===== config.mk =====
export PLATFORM = ihp-sg13g2
export DESIGN_NAME = uart_rx
export DESIGN_NICKNAME = d
export VERILOG_FILES = /design/src/rtl/uart_rx.sv
export SDC_FILE = /design/constraint.sdc
export NUM_CORES = 1
export LEC_CHECK = 0
export BUFFER_PORTS_ARGS = -buffer_cell sg13g2_buf_2
export CAP_MARGIN = 10
export CORE_MARGIN = 35
export CORE_UTILIZATION = 62
export CTS_BUF_LIST = sg13g2_buf_4 sg13g2_buf_8 sg13g2_buf_16
export CTS_CLUSTER_SIZE = 5
export DETAILED_ROUTE_END_ITERATION = 10
export PLACE_DENSITY = 0.86
export SYNTH_ARGS = -nofsm -noshare
export SYNTH_HDL_FRONTEND = slang
export SYNTH_SLANG_ARGS = --single-unit

===== constraint.sdc =====
create_clock -name clk -period 2.3 [get_ports clk]
set_clock_uncertainty 0.05 [all_clocks]
set_input_delay 0.23 -clock clk [delete_from_list [all_inputs] [get_ports clk]]
set_output_delay 0.23 -clock clk [all_outputs]
set_load 0.02 [all_outputs]

===== src/rtl/uart_rx.sv =====
// Oversampled UART receiver, 8N1 (8E1 when RX_PARITY_EN is defined); rx passes a 2-flop synchronizer.
// Latency: flags pulse the clk after the mid-stop-bit tick; no backpressure, each pulse lasts one clk.
module uart_rx #(
  parameter int OVERSAMPLE = 16
) (
  input  logic       clk,
  input  logic       rst_n,
  input  logic       tick,
  input  logic       rx,
  output logic [7:0] dados_recebidos,
  output logic       rd_valid,
  output logic       frame_err,
  output logic       parity_err,
  output logic       rxBusy
);

  localparam logic [4:0] HALF_LAST = 5'(OVERSAMPLE / 2 - 1);
  localparam logic [4:0] BIT_LAST  = 5'(OVERSAMPLE - 1);

  typedef enum logic [2:0] {
    STAGE_IDLE   = 3'd0,
    STAGE_START  = 3'd1,
    STAGE_WORK   = 3'd2,
    STAGE_PARITY = 3'd3,
    STAGE_STOP   = 3'd4
  } stage_t;

  logic       rx_meta;
  logic       rx_sync;
  stage_t     state_q,    state_d;
  logic [4:0] tick_cnt_q, tick_cnt_d;
  logic [2:0] bit_cnt_q,  bit_cnt_d;
  logic [7:0] shreg_q,    shreg_d;
  logic [7:0] data_d;
  logic       hold_q,     hold_d;
  logic       valid_d;
  logic       ferr_d;
`ifdef RX_PARITY_EN
  logic       par_bad_q,  par_bad_d;
  logic       perr_d;
  logic       perr_q;
`endif

  always_ff @(posedge clk or negedge rst_n) begin
    if (!rst_n) begin
      rx_meta <= 1'b1;
      rx_sync <= 1'b1;
    end else begin
      rx_meta <= rx;
      rx_sync <= rx_meta;
    end
  end

  always_ff @(posedge clk or negedge rst_n) begin
    if (!rst_n) begin
      state_q         <= STAGE_IDLE;
      tick_cnt_q      <= '0;
      bit_cnt_q       <= '0;
      shreg_q         <= '0;
      hold_q          <= 1'b0;
      dados_recebidos <= '0;
      rd_valid        <= 1'b0;
      frame_err       <= 1'b0;
`ifdef RX_PARITY_EN
      par_bad_q       <= 1'b0;
      perr_q          <= 1'b0;
`endif
    end else begin
      state_q         <= state_d;
      tick_cnt_q      <= tick_cnt_d;
      bit_cnt_q       <= bit_cnt_d;
      shreg_q         <= shreg_d;
      hold_q          <= hold_d;
      dados_recebidos <= data_d;
      rd_valid        <= valid_d;
      frame_err       <= ferr_d;
`ifdef RX_PARITY_EN
      par_bad_q       <= par_bad_d;
      perr_q          <= perr_d;
`endif
    end
  end

  always_comb begin
    state_d    = state_q;
    tick_cnt_d = tick_cnt_q;
    bit_cnt_d  = bit_cnt_q;
    shreg_d    = shreg_q;
    hold_d     = hold_q;
    data_d     = dados_recebidos;
    valid_d    = 1'b0;
    ferr_d     = 1'b0;
`ifdef RX_PARITY_EN
    par_bad_d  = par_bad_q;
    perr_d     = 1'b0;
`endif
    case (state_q)
      // hold_q blocks a new start after a break until the line has been seen high
      STAGE_IDLE: begin
        if (tick) begin
          if (rx_sync) begin
            hold_d = 1'b0;
          end else if (!hold_q) begin
            state_d    = STAGE_START;
            tick_cnt_d = '0;
          end
        end
      end
      STAGE_START: begin
        if (tick) begin
          if (tick_cnt_q == HALF_LAST) begin
            if (!rx_sync) begin
              state_d    = STAGE_WORK;
              tick_cnt_d = '0;
              bit_cnt_d  = '0;
            end else begin
              state_d = STAGE_IDLE;
            end
          end else begin
            tick_cnt_d = tick_cnt_q + 5'd1;
          end
        end
      end
      STAGE_WORK: begin
        if (tick) begin
          if (tick_cnt_q == BIT_LAST) begin
            tick_cnt_d         = '0;
            shreg_d[bit_cnt_q] = rx_sync;
            if (bit_cnt_q == 3'd7) begin
`ifdef RX_PARITY_EN
              state_d = STAGE_PARITY;
`else
              state_d = STAGE_STOP;
`endif
            end else begin
              bit_cnt_d = bit_cnt_q + 3'd1;
            end
          end else begin
            tick_cnt_d = tick_cnt_q + 5'd1;
          end
        end
      end
`ifdef RX_PARITY_EN
      STAGE_PARITY: begin
        if (tick) begin
          if (tick_cnt_q == BIT_LAST) begin
            tick_cnt_d = '0;
            par_bad_d  = rx_sync ^ (^shreg_q);
            state_d    = STAGE_STOP;
          end else begin
            tick_cnt_d = tick_cnt_q + 5'd1;
          end
        end
      end
`endif
      // Leaving at mid stop bit lets the next start edge follow with no idle gap
      STAGE_STOP: begin
        if (tick) begin
          if (tick_cnt_q == BIT_LAST) begin
            tick_cnt_d = '0;
            data_d     = shreg_q;
            state_d    = STAGE_IDLE;
            ferr_d     = !rx_sync;
            hold_d     = !rx_sync;
`ifdef RX_PARITY_EN
            perr_d     = par_bad_q;
            valid_d    = rx_sync && !par_bad_q;
`else
            valid_d    = rx_sync;
`endif
          end else begin
            tick_cnt_d = tick_cnt_q + 5'd1;
          end
        end
      end
      default: state_d = STAGE_IDLE;
    endcase
  end

`ifdef RX_PARITY_EN
  assign parity_err = perr_q;
`else
  assign parity_err = 1'b0;
`endif

  assign rxBusy = (state_q != STAGE_IDLE);

endmodule


==> Yosys cells after proc, flatten, opt, wreduce, memory -nomap -nowiden <==
Index checks and enable logic that the tools add are counted.
{ "totals": {"ff_bits": 32, "input_bits": 4, "output_inout_bits": 12, "wordCells": 91} }
{ "classes": {"add_sub_neg": 2, "n_lt_le_gt_ge": 2, "eq_ne": 21, "n_mux": 42, "reduce_logical": 14} }
{ "ops": {"columns": ["op", "n"], "rows": [
  ["2-to-1 mux 3 bit", 16],
  ["2-to-1 mux 5 bit", 8],
  ["!= test 2 bit, second input constant", 13],
  ["case mux 5 bit (3 select lines)", 1],
  ["AND reduction 7 bit", 2],
  ["case mux 3 bit (4 select lines)", 1],
  ["2-to-1 mux 1 bit", 11],
  ["AND reduction 10 bit", 1],
  ["bitwise mux 8 bit", 1],
  ["== test 3 bit, second input constant", 2],
  ["case mux 3 bit (2 select lines)", 1],
  ["AND reduction 3 bit", 2],
  ["nonzero test 3 bit", 2],
  ["adder 5 x 1 -> 5 bit, second input constant", 1],
  ["== test 5 x 3 -> 1 bit, second input constant", 1],
  ["== test 5 x 4 -> 1 bit, second input constant", 1],
  ["AND reduction 5 bit", 1],
  ["less-than comparator 3 x 4 -> 1 bit, second input constant", 1],
  ["nonzero test 2 bit", 2],
  ["adder 3 x 1 -> 3 bit, second input constant", 1],
  ["demux 1 bit (select 3 bit)", 1],
  ["== test 3 x 1 -> 1 bit, second input constant", 1],
  ["== test 3 x 2 -> 1 bit, second input constant", 1],
  ["greater-or-equal comparator 3 x 1 -> 1 bit, second input constant", 1],
  ["8 further kinds", 8]
]} }

==> Depth between registers and ports, before layout <==
Gate-level depths: netlist (run 1).
{ "depth": {"depth_word": 5, "ltp_mapped": 6, "depth_no_buf": 5} }

==> Worst setup path after synthesis (run 1) <==
Ideal clock, no wire load.
{ "synth_path": {"path_type": "reg-to-reg", "startpoint": "register tick_cnt_q[3]", "endpoint": "register shreg_q[0]", "arrival_ns": 1.045, "required_ns": 2.128, "setup_slack_ns": 1.083, "path_stages_with_launch": 6, "path_buffers": 0, "period_less_slack_ns": 1.217, "cell_sequence": "dfrbpq_1 -> nand4_1 -> nand2b_2 -> nor3_2 -> and3_1 -> mux2_1"} }
{ "synth_between": {"elab_chain_len": 2} }
{ "synth_rtl": {"columns": ["element", "line", "text"], "rows": [
  ["start, declared", "31", "logic [4:0] tick_cnt_q, tick_cnt_d;"],
  ["start signal, assigned", "70", "tick_cnt_q <= tick_cnt_d;"],
  ["== test 5 x 4 -> 1 bit", "126", "if (tick_cnt_q == BIT_LAST) begin"],
  ["AND reduction 3 bit (no line)", null, null],
  ["end signal, assigned", "72", "shreg_q <= shreg_d;"],
  ["end, declared", "33", "logic [7:0] shreg_q, shreg_d;"]
]} }
No other way between the ends.
A chain may end at the register's enable or synchronous reset.

==> Worst setup path after layout (run 1) <==
{ "layout_path": {"startpoint": "register state_q[0]", "endpoint": "output rxBusy"} }
{ "layout_between": {"elab_chain_len": 1} }
{ "layout_rtl": {"columns": ["element", "line", "text"], "rows": [
  ["start, declared", "30", "stage_t state_q, state_d;"],
  ["start signal, assigned", "69", "state_q <= state_d;"],
  ["nonzero test 3 bit", "186", "assign rxBusy = (state_q != STAGE_IDLE);"],
  ["end, declared", "14", "output logic rxBusy"]
]} }
No other way between the ends.

==> results.cfg, run 1 <==
[clocking]
cts_hold_buf = 0
cts.path.max_buffers = 2
cts_root_buf = buf_4
h-tree-depth = 3
cts_tree = done
cts_sinks = 32
numCtsBuffers = 9
cts_setup_buffers = 0
clk_pin_slew_ns = 0.04
cts-resized-gates = 0
insertion_delay_ns = 0.22

[yosys]
ys_seq_elements = 32
syn_area_sq_um = 2910
synth.top_cells.by_count = dfrbpq_1 (32), mux2_1 (15), inv_1 (12), nand2_1 (12)
yosys.cell_types.count = 32
yosysWarnings = 1
synth_ff_type = dfrbpq_1
synth_top_area_share_pct = 53.87
synth_area_per_cell_sq_um = 18.19
synth_top_cell_by_area = dfrbpq_1
post-synth-top-count-cell = dfrbpq_1
netlist_instances = 160
synthTopCellsByArea = dfrbpq_1 (54%), mux2_1 (9.4%), o21ai_1 (3.4%)
ys_seq_area_share_pct = 53.87
synth_nets = 164

[worst_setup_path]
worstSetupStartpointType = flop
critPathKind = flop to output port
cp.arrival_ns = 1.18
required_ns = 2.02
cpMaxStageDelayCell = nor3_1
cp_top_family = buffers and inverters
cp_max_fo = 8
cp_slowest_stage_delay_ns = 0.35
cp_cell_sequence = buf_1, nor3_1, inv_1, buf_2
end_kind = output port
path_buf_inv = 3

[detailed_routing]
wirelength_mm = 4.985
via_per_inst = 6.690
ant_nets = 0
drcViolationCount = 0
firstDrtPassIters = 4
wl_per_cell_um = 26.66
num_vias = 1251
drtIter0Drc = 65

[global_routing]
grt_usage_pct = 3.567
grt_start_max_net_pins = 9
grt_antenna_before_repair = 0
grt_pass1_vias = 1242
grt_pass1_wl_mm = 7.783
grt.overflow.total = 0

[floorplan]
die_x_um = 138.5
die-area_sq_um = 19190
tap_cells = 0
pin_count = 16
start_util_pct = 66.45
die_h_um = 138.5
rows = 17
core_area_sq_um = 4380

[worst_hold_path]
hp-class = input pin to flop

[timing]
finalSetupViolations = 0
slew_headroom_pct = 84.91
period_minus_slack_ns = 1.458
drv_slew = 0
hold_viol_final = 0
period_share_pct = 63.37
fin_setup_tns_ns = 0
fanout_violations = 0
rsz0062_at_grt = false
tightest_slew_ns = 0.3785
maxClockFrequency_mhz = 686.1

[place]
gp_congestion = 0.4928
portBuffers = 14
dp_hpwl_mm = 3.929

[final_layout]
syn_to_final_growth_pct = 8.479
diodes = 0
nets = 193
layout-drive-gt1-share_pct = 14.97

[pwr]
p_total_uw = 1345
ir_drop_mv = 3.550
pwr_density_cell_nw_per_um2 = 426.0
leakagePower_uw = 0.09489

[run]
drv_cap = 0

[status]
status = finished, final reports clean
## registers in the layout, summed over array words and instances, names as in the netlist
signal and count:
tick_cnt_q 5, rd_valid 1, rx_meta 1, shreg_q 8, bit_cnt_q 3, dados_recebidos 8
state_q 3, frame_err 1, hold_q 1, rx_sync 1
## through the flow
stage / area [sq um] / setup slack, ns / std cells / hold slack (ns) / util [%]
after floorplan: 2910 / 1.083 / 160 / 0.1336 / -
after global placement: 3026 / 0.9108 / 178 / 0.1368 / 69.10
after detailed placement: 3026 / 0.8804 / 178 / 0.1399 / 69.10
after CTS: 3157 / 0.8594 / 187 / 0.06672 / 72.08
after global routing: 3157 / 0.7768 / 187 / 0.06522 / 72.08
final: 3157 / 0.8424 / 187 / 0.07194 / 72.08
## area by class of cell
| cell class | count | area [sq um] |
|---|---|---|
| clock buffers | 9 | 130.6 |
| fillers | 189 | 1223 |
| inverters | 12 | 65.32 |
| multi-input cells | 109 | 1187 |
| flip-flops and latches | 32 | 1568 |
| tie cells | 1 | 7.258 |
| repair buffers | 24 | 199.6 |
## path summary, 6_finish.rpt
path | startpoint | endpoint | slack [ns] | cells after the start
worst max-delay path | state_q[0] | rxBusy | 0.84 | 4
worst min-delay path | rx | rx_meta | 0.07 | 2
worst min register to register | rx_meta | rx_sync | 0.14 | 0
max in group asynchronous | rst_n | dados_recebidos[4] | 1.50 | 3
worst max register to register | state_q[0] | tick_cnt_q[1] | 0.84 | 5
min in group asynchronous | rst_n | shreg_q[7] | 0.17 | 1
## report_power, final
part,internal [uW],switching [uW]
Combinational,78.8,135
Sequential,826,40.7
Clock,143,122
## metal layers
layer	GRT usage [%]	vias to the layer above	wire, um	part of all wire (%)
Metal5	0	-	27	0.54
Metal4	0.1372	2	271	5.4
Metal3	5.483	50	2058	41
Metal2	9.008	557	2628	53
Metal1	-	642	-	-
## kinds of logic after synthesis
| kind of cell | synth area share [%] |
|---|---|
| AO/OA/AOI/OAI | 9.159 |
| multiplexers | 10.04 |
| other | 0.2494 |
| buffers and inverters | 5.113 |
| AND/OR/NAND/NOR | 21.57 |
| flip-flops | 53.87 |
## cell usage in the layout (no fill, tap or decap), drive strengths merged, types with 5 or more instances in the layout
master and instances:
a21oi 5, a22oi 5, nand3 8, dfrbpq 32, o21ai 11, and2 5, nor2 11, nand2 13
mux2 16, buf 33, nor3 8, inv 12
No activity file was read; power rests on OpenSTA's default activity.
==> inputs of run 2 (changes only) <==
--- a/config.mk
+++ b/config.mk
@@ -8,11 +8,11 @@
 export BUFFER_PORTS_ARGS = -buffer_cell sg13g2_buf_2
 export CAP_MARGIN = 10
 export CORE_MARGIN = 35
-export CORE_UTILIZATION = 62
+export CORE_UTILIZATION = 58
 export CTS_BUF_LIST = sg13g2_buf_4 sg13g2_buf_8 sg13g2_buf_16
 export CTS_CLUSTER_SIZE = 5
 export DETAILED_ROUTE_END_ITERATION = 10
-export PLACE_DENSITY = 0.86
+export PLACE_DENSITY = 0.81
 export SYNTH_ARGS = -nofsm -noshare
 export SYNTH_HDL_FRONTEND = slang
 export SYNTH_SLANG_ARGS = --single-unit
==> constraint.sdc (replaced) <==
create_clock -name clk -period 1.4 [get_ports clk]
set_clock_uncertainty 0.05 [all_clocks]
set_input_delay 0.14 -clock clk [delete_from_list [all_inputs] [get_ports clk]]
set_output_delay 0.14 -clock clk [all_outputs]
set_load 0.02 [all_outputs]
==> results.cfg, run 2 (same netlist as run 1, synthesis figures left out) <==
[worst_setup_path]
r2r-end = dados_recebidos[4]
critical_path.endpoint = dados_recebidos[4]
cp_max_fo = 8
crit_start = tick_cnt_q[3]
end_kind = flop
path_buf_inv = 1
rrSetupSlack_ns = 0.11
cp_slowest_stage_delay_ns = 0.25
cp.arrival_ns = 1.33
critPathKind = flop to flop
required_ns = 1.44
worstSetupStartpointType = flop
cpMaxStageDelayCell = dfrbpq_1
cp_cell_sequence = nand4_1, buf_1, nor2b_2, and2_1, nand2_2, mux2_1
reg2reg_from = tick_cnt_q[3]
r2r_cells = 6
cp_top_family = simple AND/OR/NAND/NOR gates
cp.depth = 6

[place]
portBuffers = 14
gp_congestion = 0.4850
dp.cells = 183
dp_hpwl_mm = 3.912

[floorplan]
die_h_um = 140.8
rows = 17
pin_count = 16
tap_cells = 0
die-area_sq_um = 19830
start_util_pct = 64.19
die_x_um = 140.8
core_area_sq_um = 4534

[timing]
maxClockFrequency_mhz = 773.1
fin_setup_tns_ns = 0
tightest_slew_ns = 0.3348
finalSetupViolations = 0
hold_viol_final = 0
rsz0062_at_grt = false
drv_slew = 0
slew_headroom_pct = 86.65
fanout_violations = 0
period_share_pct = 92.39
period_minus_slack_ns = 1.293

[pwr]
pwr_density_cell_nw_per_um2 = 690.6
ir_drop_mv = 3.983
leakagePower_uw = 0.1005

[final_layout]
stdcell_count = 193
final_common_cell = dfrbpq_1
diodes = 0
layout-drive-gt1-share_pct = 15.54
final_cell_mix = dfrbpq_1 (32), mux2_1 (15), buf_2 (15)
nets = 199
syn_to_final_growth_pct = 10.60
seq_area_sq_um = 1568
reg_top3 = dados_recebidos x8, shreg_q x8, tick_cnt_q x5
n_fill_cell = 210
multiInputGateArea_sq_um = 1187

[detailed_routing]
drtIter0Drc = 145
ant_nets = 0
wirelength_mm = 4.992
dr_wl_metal4_um = 288
drcViolationCount = 0
route.metal3.wl_mm = 2.056
firstDrtPassIters = 4
wl_per_cell_um = 25.87
drt-metal2-wl_mm = 2.647
via_per_inst = 6.477
num_vias = 1250

[global_routing]
grt_pass1_vias = 1236
grt_start_max_net_pins = 9
grt.overflow.total = 0
grt_pass1_wl_mm = 7.876
grt_antenna_before_repair = 0
grt_usage_pct = 3.537

[clocking]
clk_pin_slew_ns = 0.04
cts-resized-gates = 0
numCtsBuffers = 9
h-tree-depth = 3
cts_root_buf = buf_4
cts.path.max_buffers = 2
cts_sinks = 32
cts_tree = done
insertion_delay_ns = 0.21

[worst_hold_path]
hp-class = input pin to async pin

[status]
status = finished, final reports clean

[run]
drv_cap = 0
-- run 2: changes by cell type in the layout (fill, tap and decap cells not counted), sizes merged --
cell,change
dlygate4sd3,+1
buf,+5
-- run 2: what timing repair did --
action | in CTS | in global routing
endpoints found under the hold margin | 1 | 0
hold buffers | 1 | 0
setup buffers | 0 | 0
-- run 2: metal layers --
layer / GRT usage (%) / vias up / share of wire (%)
Metal5: 0 / - / 0
Metal2: 9.364 / 552 / 53
Metal3: 5.217 / 43 / 41
Metal1: - / 655 / -
Metal4: 0 / 0 / 5.8
-- run 2: power breakdown --
group	internal [uW]	switching [uW]
Clock	235	211
Sequential	1360	69.4
Combinational	140	211
-- run 2: cell type report --
type / instances / share of cell area (%)
Sequential cell: 32 / 48.70
Multi-Input combinational cell: 109 / 36.87
Timing Repair Buffer: 30 / 8.117
Clock buffer: 9 / 4.059
Inverter: 12 / 2.029
Tie cell: 1 / 0.2255
-- run 2: worst min path at each step --
| stage | cells after the start | endpoint | from | slack [ns] |
|---|---|---|---|---|
| after floorplan | 0 | rx_sync | rx_meta | 0.13 |
| after global placement | 0 | rx_sync | rx_meta | 0.13 |
| after detailed placement | 0 | rx_sync | rx_meta | 0.14 |
| after CTS | 1 | rx_sync | rst_n | 0.09 |
| after global routing | 1 | tick_cnt_q[2] | rst_n | 0.08 |
| final | 1 | rx_sync | rst_n | 0.09 |
-- run 2: stage by stage --
stage | util [%] | hold slack [ns] | instance area (sq um) | total power [uW] | worst slack, ns
6_report | 70.99 | 0.09460 | 3219 | 2223 | 0.1066
5_1_grt | 70.99 | 0.08082 | 3219 | 2323 | 0.03814
4_1_cts | 70.99 | 0.08866 | 3219 | 2236 | 0.1098
3_5_place_dp | 67.75 | 0.1382 | 3072 | 1786 | 0.1441
3_3_place_gp | 67.75 | 0.1343 | 3072 | 1768 | 0.2174
2_1_floorplan | - | 0.1336 | 2910 | 1687 | 0.1830
==> inputs of run 3 (changes only) <==
--- a/config.mk
+++ b/config.mk
@@ -8,11 +8,11 @@
 export BUFFER_PORTS_ARGS = -buffer_cell sg13g2_buf_2
 export CAP_MARGIN = 10
 export CORE_MARGIN = 35
-export CORE_UTILIZATION = 58
+export CORE_UTILIZATION = 51
 export CTS_BUF_LIST = sg13g2_buf_4 sg13g2_buf_8 sg13g2_buf_16
 export CTS_CLUSTER_SIZE = 5
 export DETAILED_ROUTE_END_ITERATION = 10
-export PLACE_DENSITY = 0.81
+export PLACE_DENSITY = 0.72
 export SYNTH_ARGS = -nofsm -noshare
 export SYNTH_HDL_FRONTEND = slang
 export SYNTH_SLANG_ARGS = --single-unit
==> results.cfg, run 3 (same netlist as run 1, synthesis figures left out) <==
[worst_setup_path]
required_ns = 1.45
critPathKind = flop to flop
r2r_cells = 5
cpMaxStageDelayCell = a221oi_1
cp_cell_sequence = buf_1, nor3_1, a221oi_1, and4_1, a21o_1
worstSetupStartpointType = flop
end_kind = flop
cp.arrival_ns = 1.34
path_buf_inv = 1
cp.depth = 5
cp_max_fo = 7
cp_slowest_stage_delay_ns = 0.34
cp_top_family = compound AO/OA/AOI/OAI gates

[place]
gp_congestion = 0.4964
dp_hpwl_mm = 3.552
dp.cells = 183
portBuffers = 14

[detailed_routing]
firstDrtPassIters = 4
wirelength_mm = 4.668
wl_per_cell_um = 24.06
num_vias = 1222
drt-metal2-wl_mm = 2.507
route.metal3.wl_mm = 2.085
drtIter0Drc = 64
drcViolationCount = 0
dr_wl_metal4_um = 63
via_per_inst = 6.299
ant_nets = 0

[clocking]
clk_pin_slew_ns = 0.04
cts_tree = done
numCtsBuffers = 9
insertion_delay_ns = 0.21
h-tree-depth = 3
cts_root_buf = buf_4
cts_sinks = 32
cts.path.max_buffers = 2

[final_layout]
final_common_cell = dfrbpq_1
final_util_pct = 59.77
final_cell_mix = dfrbpq_1 (32), mux2_1 (15), buf_2 (15)
syn_to_final_growth_pct = 11.16
reg_top3 = dados_recebidos x8, shreg_q x8, tick_cnt_q x5
layout-drive-gt1-share_pct = 15.46
nets = 200
stdcell_count = 194
diodes = 0
n_fill_cell = 281

[floorplan]
die-area_sq_um = 21180
rows = 19
die_x_um = 145.5
tap_cells = 0
start_util_pct = 53.77
pin_count = 16
core_area_sq_um = 5412
die_h_um = 145.5

[pwr]
ir_drop_mv = 4.862
seqPwrFrac_pct = 64.3
power_frac_clock_pct = 19.7
swShare_pct = 21.59
switchingPower_uw = 477.7
pwr-share-comb_pct = 16.0
pwr_density_cell_nw_per_um2 = 683.8
leakagePower_uw = 0.1527
power.internal_uw = 1734

[timing]
period_minus_slack_ns = 1.296
hold_viol_final = 0
fin_setup_tns_ns = 0
rsz0062_at_grt = false
tightest_slew_ns = 0.3604
fanout_violations = 0
drv_slew = 0
finalSetupViolations = 0
maxClockFrequency_mhz = 771.7
holdWs_ns = 0.1112
period_share_pct = 92.56
slew_headroom_pct = 85.63

[global_routing]
grt_antenna_before_repair = 0
grt_pass1_wl_mm = 7.423
grt_usage_pct = 3.067
grt_pass1_vias = 1269
grt_start_max_net_pins = 9
grt.overflow.total = 0

[status]
status = finished, final reports clean

[worst_hold_path]
hp-class = input pin to async pin

[run]
drv_cap = 0
==> run 3: final cells by class <==
type	count	area (sq um)	area share (%)
tie cells	1	7.258	0.2243
repair buffers	31	277.6	8.581
inverters	12	65.32	2.019
flip-flops and latches	32	1568	48.46
multi-input cells	109	1187	36.68
clock buffers	9	130.6	4.038
==> run 3: stage by stage <==
step                setup WS (ns)  instance area, sq um  power [uW]
global placement           0.1378                  3065        1771
global route              0.01779                  3235        2310
finish                     0.1042                  3235        2212
detailed placement         0.1154                  3065        1782
CTS                       0.09269                  3211        2228
floorplan                  0.1830                  2910        1687
==> run 3: power by group through the flow <==
stage	registers (uW)	clock network [uW]	logic, uW
2_1_floorplan	1410	0	275
3_3_place_gp	1430	0	339
3_5_place_dp	1440	0	347
4_1_cts	1420	456	351
5_1_grt	1430	489	389
6_report	1420	437	353
==> run 3: worst paths after layout <==
path	slack (ns)	from	to
hold reg to reg	0.14	rx_meta	rx_sync
hold / removal	0.11	rst_n	tick_cnt_q[2]
max in group asynchronous	0.78	rst_n	shreg_q[0]
setup / recovery	0.10	state_q[0]	tick_cnt_q[1]
min in group clk	0.14	rx_meta	rx_sync
setup reg to reg	0.10	state_q[0]	tick_cnt_q[1]
==> run 3: repair_timing <==
action                                  4_1_cts  5_1_grt
gates resized for setup                       0        0
endpoints found under the setup margin        0        6
endpoints found under the hold margin         1        0
setup buffers                                 0        1
hold buffers                                  1        0
==> run 3: routing by layer <==
metal / GRT usage, % / share of wire [%] / up-vias
Metal5: 0 / 0.26 / -
Metal3: 5.135 / 45 / 17
Metal4: 0 / 1.3 / 4
Metal2: 7.330 / 54 / 546
Metal1: - / - / 655
==> run 3: worst register-to-register path: cells and delay by family (launching register included) <==
family,cells,stage delay [ns]
DFF,1,0.22
buffers and inverters,1,0.16
AOI/OAI and AO/OA,2,0.41
and+or+nand+nor,2,0.34
